$ cat src/rtl/pipeline_pkg.sv
// pipeline_pkg: widths, control-bit positions and memory-stage state shared by the pipeline.
package pipeline_pkg;
  localparam int DATA_W = 16;
  localparam int ADDR_W = 16;
  localparam int REG_W = 3;
  localparam int TIMEOUT_CYCLES = 15;
  localparam int MEM_READ = 0;
  localparam int MEM_WRITE = 1;
  localparam int WB_SRC = 0;
  localparam int REG_WRITE = 1;
  typedef enum logic {IDLE, ACCESS} mem_state_t;
endpackage

$ cat src/rtl/mem_timeout_counter.sv
// mem_timeout_counter: counts enabled cycles and flags the last one allowed before a timeout.
module mem_timeout_counter
  import pipeline_pkg::*;
#(
  parameter int LIMIT = TIMEOUT_CYCLES
) (
  input  logic clk,
  input  logic rst_n,
  input  logic clr,
  input  logic en,
  output logic expired
);
  localparam int CW = $clog2(LIMIT + 1);
  logic [CW-1:0] cnt_q, cnt_d;
  always_comb cnt_d = clr ? '0 : en ? cnt_q + CW'(1) : cnt_q;
  always_ff @(posedge clk or negedge rst_n)
    if (!rst_n) cnt_q <= '0;
    else cnt_q <= cnt_d;
  // Fires during the LIMIT-th enabled cycle so the request is held exactly LIMIT cycles.
  assign expired = en & (cnt_q == CW'(LIMIT - 1));
endmodule

$ cat src/rtl/mem_stage.sv
// mem_stage: load/store stage between EXE and WB using a req/ack data memory with a timeout.
module mem_stage
  import pipeline_pkg::*;
#(
  parameter int DATA_W = pipeline_pkg::DATA_W,
  parameter int ADDR_W = pipeline_pkg::ADDR_W,
  parameter int REG_W = pipeline_pkg::REG_W,
  parameter int TIMEOUT_CYCLES = pipeline_pkg::TIMEOUT_CYCLES
) (
  input  logic              clk,
  input  logic              rst_n,
  input  logic              in_valid,
  output logic              in_ready,
  input  logic [DATA_W-1:0] alu_result,
  input  logic [DATA_W-1:0] store_data,
  input  logic [1:0]        mem_signals,
  input  logic [1:0]        wb_signals,
  input  logic [REG_W-1:0]  rd,
  output logic              stall,
  output logic              dmem_req,
  output logic              dmem_we,
  output logic [ADDR_W-1:0] dmem_addr,
  output logic [DATA_W-1:0] dmem_wdata,
  input  logic [DATA_W-1:0] dmem_rdata,
  input  logic              dmem_ack,
  output logic              out_valid,
  output logic [DATA_W-1:0] out_result,
  output logic [REG_W-1:0]  out_rd,
  output logic              out_reg_write,
  output logic              mem_error
);
  mem_state_t state_q, state_d;
  logic we_q, we_d;
  logic [DATA_W-1:0] alu_q, alu_d, wdata_q, wdata_d;
  logic [REG_W-1:0] rd_q, rd_d;
  logic [1:0] wb_q, wb_d;
  logic out_valid_q, out_valid_d, out_reg_write_q, out_reg_write_d, mem_error_q, mem_error_d;
  logic [DATA_W-1:0] out_result_q, out_result_d;
  logic [REG_W-1:0] out_rd_q, out_rd_d;
  logic access, accept, no_access, expired;
  assign access = state_q == ACCESS;
  assign in_ready = ~access;
  assign accept = in_valid & in_ready;
  assign stall = in_valid & ~in_ready;
  // Both "no memory op" (00) and "illegal" (11) complete without touching memory.
  assign no_access = mem_signals[MEM_READ] ~^ mem_signals[MEM_WRITE];
  mem_timeout_counter #(.LIMIT(TIMEOUT_CYCLES)) u_timeout (
    .clk(clk), .rst_n(rst_n), .clr(~access | dmem_ack), .en(access), .expired(expired)
  );
  always_comb begin
    state_d = state_q;
    we_d = we_q;
    alu_d = alu_q;
    wdata_d = wdata_q;
    rd_d = rd_q;
    wb_d = wb_q;
    out_valid_d = 1'b0;
    mem_error_d = 1'b0;
    out_result_d = out_result_q;
    out_rd_d = out_rd_q;
    out_reg_write_d = out_reg_write_q;
    if (accept && no_access) begin
      out_valid_d = 1'b1;
      out_result_d = mem_signals[MEM_READ] ? '0 : alu_result;
      out_rd_d = rd;
      out_reg_write_d = ~mem_signals[MEM_READ] & wb_signals[REG_WRITE];
      mem_error_d = mem_signals[MEM_READ];
    end else if (accept) begin
      state_d = ACCESS;
      we_d = mem_signals[MEM_WRITE];
      alu_d = alu_result;
      wdata_d = store_data;
      rd_d = rd;
      wb_d = wb_signals;
    end else if (access && (dmem_ack || expired)) begin
      state_d = IDLE;
      out_valid_d = 1'b1;
      out_rd_d = rd_q;
      out_result_d = ~dmem_ack ? '0 : (~we_q & wb_q[WB_SRC]) ? dmem_rdata : alu_q;
      out_reg_write_d = dmem_ack & wb_q[REG_WRITE];
      mem_error_d = ~dmem_ack;
    end
  end
  always_ff @(posedge clk or negedge rst_n)
    if (!rst_n) begin
      state_q <= IDLE;
      we_q <= 1'b0;
      alu_q <= '0;
      wdata_q <= '0;
      rd_q <= '0;
      wb_q <= '0;
      out_valid_q <= 1'b0;
      out_result_q <= '0;
      out_rd_q <= '0;
      out_reg_write_q <= 1'b0;
      mem_error_q <= 1'b0;
    end else begin
      state_q <= state_d;
      we_q <= we_d;
      alu_q <= alu_d;
      wdata_q <= wdata_d;
      rd_q <= rd_d;
      wb_q <= wb_d;
      out_valid_q <= out_valid_d;
      out_result_q <= out_result_d;
      out_rd_q <= out_rd_d;
      out_reg_write_q <= out_reg_write_d;
      mem_error_q <= mem_error_d;
    end
  assign dmem_req = access;
  assign dmem_we = we_q;
  assign dmem_addr = alu_q[ADDR_W-1:0];
  assign dmem_wdata = wdata_q;
  assign out_valid = out_valid_q;
  assign out_result = out_result_q;
  assign out_rd = out_rd_q;
  assign out_reg_write = out_reg_write_q;
  assign mem_error = mem_error_q;
endmodule

$ cat config.mk
export PLATFORM = asap7
export DESIGN_NAME = mem_stage
export DESIGN_NICKNAME = d
export VERILOG_FILES = /design/src/rtl/pipeline_pkg.sv /design/src/rtl/mem_timeout_counter.sv /design/src/rtl/mem_stage.sv
export SDC_FILE = /design/constraint.sdc
export NUM_CORES = 1
export LEC_CHECK = 0
export BUFFER_PORTS_ARGS = -buffer_cell BUFx2_ASAP7_75t_R
export CORE_UTILIZATION = 47
export CORNER = TC
export DETAILED_ROUTE_END_ITERATION = 10
export PLACE_DENSITY = 0.81
export SETUP_SLACK_MARGIN = 20.0
export SYNTH_ARGS = -nofsm -noshare
export SYNTH_HDL_FRONTEND = slang
export SYNTH_SLANG_ARGS = --single-unit
$ cat constraint.sdc
# times in ps, capacitances in fF
create_clock -name clk -period 330 [get_ports clk]
set_input_delay 16.5 -clock clk [delete_from_list [all_inputs] [get_ports clk]]
set_output_delay 16.5 -clock clk [all_outputs]
set_load 0.5 [all_outputs]
== After elaboration in Yosys (flattened, before gate mapping) ==
Index checks and enable logic that the tools add are counted.

* Flip-flop bits (word level): 65
* Latch bits: 0
* Bits in writable memories: 0
* ROM bits: 0
* Input bits: 59
* Output and inout port bits: 58
* Logic and storage cells: 59
* Memories kept: 0

* $add $sub $neg: 1
* Multiply operators: 0
* Div/mod/pow operators: 0
* Order comparisons: 0
* Equal/unequal tests: 2
* Shift-type cells: 0
* Mux-type cells: 22
* Bitwise logic cells: 13
* Reductions and logical operators: 9

{| class="wikitable"
|+ Operators with widths
! cell !! number
|-
| 16-bit 2-to-1 mux || 6
|-
| 1-bit 2-to-1 mux || 11
|-
| 3-bit 2-to-1 mux || 3
|-
| 4-bit 2-to-1 mux || 2
|-
| 1-bit bitwise AND || 6
|-
| 2-bit AND reduction || 3
|-
| 2-bit nonzero test || 3
|-
| 1-bit inverter || 5
|-
| 4-bit by 1-bit adder with 4-bit output, second input constant || 1
|-
| 4-bit == test, second input constant || 1
|-
| 1-bit logical AND || 2
|-
| 2-bit by 1-bit inequality test with 1-bit output, second input constant || 1
|-
| 1-bit logical OR || 1
|-
| 1-bit OR || 1
|-
| 1-bit bitwise XNOR || 1
|}

== Logic depth before layout (Yosys ltp) ==
* Depth in word-level cells: 7
* Gate-level depth with buffers: 7

== Modules after synthesis ==
From an unflattened synthesis, not the netlist that was laid out.

* Cells, all modules: 367
* Area total of the unflattened synthesis: 49.718 sq um

{| class="wikitable"
|+ By module, submodules not included
! module !! times used !! cells each !! area each (sq um) !! seq. area each (sq um)
|-
| mem_stage || 1 || 343 || 46.452 || 23.124
|-
| mem_timeout_counter || 1 || 24 || 3.266 || 1.516
|}

== Worst setup path before layout ==
OpenSTA, ideal clock, no wires.

* Path type: reg2reg
* Start point: reg u_timeout.cnt_q[1]
* End point: reg out_result_q[0], in the netlist out_result[0]
* Arrival: 219.4 ps
* Setup slack: 83.0 ps
* Stages on the path, launching flop included: 7
* Buffers on the path: 2
* Cells stage by stage: DFFASRHQNx1 OR2x2 OA31x2 OA21x2 BUFx12f BUFx12f AOI211x1

* Word-level cells in the longest chain between the ends: 6

{| class="wikitable"
|+ Ends and longest elaborated chain
! what !! line !! source
|-
| start, declared || mem_timeout_counter.sv:14 || <nowiki>logic [CW-1:0] cnt_q, cnt_d;</nowiki>
|-
| start signal, assigned || mem_timeout_counter.sv:18 || <nowiki>else cnt_q <= cnt_d;</nowiki>
|-
| 4-bit == test || mem_timeout_counter.sv:20 || <nowiki>assign expired = en & (cnt_q == CW'(LIMIT - 1));</nowiki>
|-
| 1-bit bitwise AND || mem_timeout_counter.sv:20 ||
|-
| 1-bit logical OR || mem_stage.sv:75 || <nowiki>end else if (access && (dmem_ack || expired)) begin</nowiki>
|-
| 1-bit logical AND || mem_stage.sv:75 ||
|-
| 2-bit nonzero test (no line) || -- ||
|-
| 2-bit AND reduction (no line) || -- ||
|-
| end signal, assigned || mem_stage.sv:105 || <nowiki>out_result_q <= out_result_d;</nowiki>
|-
| end, declared || mem_stage.sv:38 || <nowiki>logic [DATA_W-1:0] out_result_q, out_result_d;</nowiki>
|}

Every way passes these cells.
A chain may end at the register's enable or synchronous reset.

== Final worst setup path ==
* Start point: reg wb_q[0]
* End point: reg out_result_q[1], in the netlist out_result[1]

* Word-level cells in the longest chain between the ends: 6

{| class="wikitable"
|+ Ends and longest elaborated chain
! what !! line !! source
|-
| start, declared || mem_stage.sv:36 || <nowiki>logic [1:0] wb_q, wb_d;</nowiki>
|-
| start signal, assigned || mem_stage.sv:103 || <nowiki>wb_q <= wb_d;</nowiki>
|-
| 1-bit bitwise AND || mem_stage.sv:79 || <nowiki>out_result_d = ~dmem_ack ? '0 : (~we_q & wb_q[WB_SRC]) ? dmem_rdata : alu_q;</nowiki>
|-
| 16-bit 2-to-1 mux (2 in a row) || mem_stage.sv:79 ||
|-
| 16-bit 2-to-1 mux || mem_stage.sv:75 ||
|-
| 16-bit 2-to-1 mux || mem_stage.sv:68 || <nowiki>end else if (accept) begin</nowiki>
|-
| 16-bit 2-to-1 mux || mem_stage.sv:62 || <nowiki>if (accept && no_access) begin</nowiki>
|}

Every way passes these cells. The select of a mux whose other input is x is not followed.

==> flow_metrics.py <==
metrics = {
    "cells_and_area": {
        "layout.cell_area.non_filler_um2": 72.4,
        "insertedDiodeCount": 0,
        "leading_cell_types_in_the_layout_fill_and_taps_excluded": "BUFx2_ASAP7_75t_R, INVx1_ASAP7_75t_R, DFFASRHQNx1_ASAP7_75t_R, TIEHIx1_ASAP7_75t_R, AO21x1_ASAP7_75t_R",
        "final_common_cell": "BUFx2_ASAP7_75t_R",
        "num-nets-final": 708,
        "final_util_pct": 67.4,
        "post_route_cells_drive_above_1_share_pct": 43.4,
        "area.growth.synth_to_final_pct": 39.7,
    },
    "drt": {
        "vias": 4596,
        "detail_route.wl_per_cell_um": 1.78,
        "final_wirelength_um": 1300,
        "drc": 0,
        "drtAntennaViolNets": 0,
        "route.detailed.vias_per_inst": 6.30,
        "drt-initial-drc-count": 119,
        "drtPass1Iterations": 6,
    },
    "clock_network": {
        "postCtsSetupBuffers": 0,
        "ctsRootBufferMaster": "BUFx2_ASAP7_75t_R",
        "clock_path_buffers": 2,
        "clkSinkCount": 65,
        "cts_inserted_buffers": 9,
        "cts.repair.resized": 0,
        "path_clk_slew_ps": 34,
        "cts_tree": "built",
        "number_of_h_tree_levels": 3,
        "clkLatencyLatePin_ps": 63,
        "ctsHoldBuffers": 96,
    },
    "floorplan": {
        "pin_count": 117,
        "die_w_um": 12.5,
        "die-height_um": 12.5,
        "area_of_the_core_um2": 107,
        "placementRows": 38,
        "floorplan.initialDensity_pct": 48.2,
        "design.die.area_um2": 156,
    },
    "sta": {
        "hold_viol": 0,
        "rsz0062_at_grt": "no",
        "final_setup_violations": 0,
        "max_clk_rate_mhz": 3510,
        "timing_max_transition_violations_final": 0,
        "finalWorstPathRequiredPeriod_ps": 285,
        "max_slew.worst_pin.slew_ps": 207,
        "summed_negative_setup_slack_over_all_endpoints_ps": 0,
        "final_min_period_over_clock_period_pct": 86.4,
        "timing.clock.skew_ps": 5.52,
        "worst_slew_margin_rel_pct": 35.3,
    },
    "logic_synthesis": {
        "postSynth.asyncResetShare_pct": 100,
        "syn-instance-count": 371,
        "seq_area_frac_synth_pct": 47.5,
        "postSynthRegisterBits": 65,
        "warnings_from_yosys": 1,
        "postSynthAreaPerCell_um2": 0.140,
        "syn-cell-area_um2": 51.8,
        "dominantRegCellSynth": "DFFASRHQNx1_ASAP7_75t_R",
        "distinct_cell_type_count_of_the_synthesized_netlist": 32,
    },
    "run": {
        "max_cap_violations": 0,
    },
    "grt": {
        "global_route.usage.m4_pct": 3.30,
        "grt_start_max_net_pins": 66,
        "wire_length_of_the_first_global_routing_pass_um": 2060,
        "busiest_metal_layer_after_global_routing": "M3",
        "grt.total_usage_pct": 10.4,
        "first_global_vias": 4437,
        "grtUsagem3_pct": 21.9,
        "global_route.usage.m2_pct": 21.3,
        "gr-total-overflow": 0,
    },
    "critical_path": {
        "timing.critical_path.to_type": "flop",
        "critical_path.slowest_cell": "NAND2x1_ASAP7_75t_R",
        "worst-endpoint-arrival_ps": 328,
        "cp_max_fo": 18,
        "timing.critical_path.from_type": "flop",
        "criticalPathCategory": "reg -> reg",
        "cell_class_contributing_the_biggest_share_of_worst_path_delay": "compound AO/OA/AOI/OAI gates",
        "slowest_delay_ps": 64,
        "crit_required_ps": 373,
        "ff2ff_setup_slack_ps": 45,
        "worstPathCellList": "INVx1 > NAND2x1 > OA211x2 > AOI211x1",
        "timing.critical_path.buf_inv": 1,
    },
    "pwr": {
        "pwrdens_nw_per_um2": 10500,
        "power.ir.vdd_worst_mv": 4.13,
        "power_leakage_nw": 49.0,
    },
    "place": {
        "dp_hpwl_um": 879,
        "total_cell_area_at_the_placement_stage_um2": 63.5,
        "final_gp_congestion": 0.544,
        "numPortBuffers": 116,
    },
    "run_status": {
        "status": "completed",
    },
    "hold_path": {
        "min-delay-path-class": "in -> reg",
    },
}
## path summary, 6_finish.rpt
kind | from | to | cells past startpoint
worst max-delay path | wb_q[0] | out_result[1] | 4
worst min-delay path | alu_result[4] | out_result[4] | 5
worst max register to register | wb_q[0] | out_result[1] | 4
worst min register to register | out_result[4] | out_result[4] | 1
max in group asynchronous | rst_n | out_reg_write | 3
min in group asynchronous | rst_n | out_result[6] | 3
## per-layer routing
metal | wire [um] | vias up | share of wire (%)
M2 | 405 | 2381 | 31
M6 | 0 | 0 | 0
M1 | - | 1721 | -
M4 | 157 | 98 | 12
M5 | 83 | 0 | 6.4
M7 | 0 | - | 0
M3 | 655 | 396 | 50
## through the flow
stage	hold WS, ps	std cells	total power [mW]	worst slack, ps
2_1_floorplan	-4.66	435	0.507	83.0
3_3_place_gp	40.6	610	0.602	61.5
3_5_place_dp	41.4	610	0.606	55.1
4_1_cts	0.396	722	0.761	52.2
5_1_grt	0.149	730	0.791	37.3
6_report	3.62	730	0.764	44.9
## Yosys cell counts, types with 2 or more instances
library cell	count	area share, %
BUFx3_ASAP7_75t_R	3	0.51
OAI21x1_ASAP7_75t_R	18	4.0
AND3x1_ASAP7_75t_R	50	8.4
NOR2x1_ASAP7_75t_R	7	1.2
OR3x1_ASAP7_75t_R	2	0.34
BUFx2_ASAP7_75t_R	16	2.2
XOR2x2_ASAP7_75t_R	2	0.62
AOI21x1_ASAP7_75t_R	2	0.45
AO21x1_ASAP7_75t_R	55	9.3
AND2x2_ASAP7_75t_R	7	1.2
AO32x1_ASAP7_75t_R	3	0.67
OA21x2_ASAP7_75t_R	7	1.4
INVx1_ASAP7_75t_R	79	6.7
BUFx12f_ASAP7_75t_R	3	1.5
DFFASRHQNx1_ASAP7_75t_R	65	48
OAI22x1_ASAP7_75t_R	3	0.84
NAND2x1_ASAP7_75t_R	3	0.51
OA211x2_ASAP7_75t_R	16	3.6
AOI211x1_ASAP7_75t_R	16	5.4
BUFx6f_ASAP7_75t_R	2	0.56
## flip-flops by register name (all words and copies together), names as in the netlist, 2 cells and up
| signal | flops |
|---|---|
| u_timeout.cnt_q | 4 |
| dmem_addr | 16 |
| out_rd | 3 |
| dmem_wdata | 16 |
| rd_q | 3 |
| wb_q | 2 |
| out_result | 16 |
## final cells by class
cell class / count / area, um^2
fillers: 561 / 35.1
flip-flops and latches: 65 / 24.6
multi-input cells: 199 / 21.0
repair buffers: 228 / 16.8
inverters: 81 / 3.59
tie cells: 65 / 2.84
well taps: 76 / 2.22
clock buffers: 14 / 1.22
clock inverters: 2 / 0.146
## power by group
group          leakage (nW)  internal, mW  switching [mW]
registers              11.1         0.286          0.0393
clock network          1.45        0.0586          0.0813
logic                  36.4         0.158           0.140
## tightest hold or removal path: stages
cell                  delay (ps)
BUFx2_ASAP7_75t_R             16
BUFx2_ASAP7_75t_R             18
AND3x1_ASAP7_75t_R            16
OAI21x1_ASAP7_75t_R           11
AOI211x1_ASAP7_75t_R          10
## kinds of logic after synthesis
group / synth area share, %
other cells: 0.0844
simple gates: 12.3
flops: 47.5
compound gates: 26.8
buf+inv: 12.0
xor+xnor: 1.27
Power figures use the tool's default switching activity.
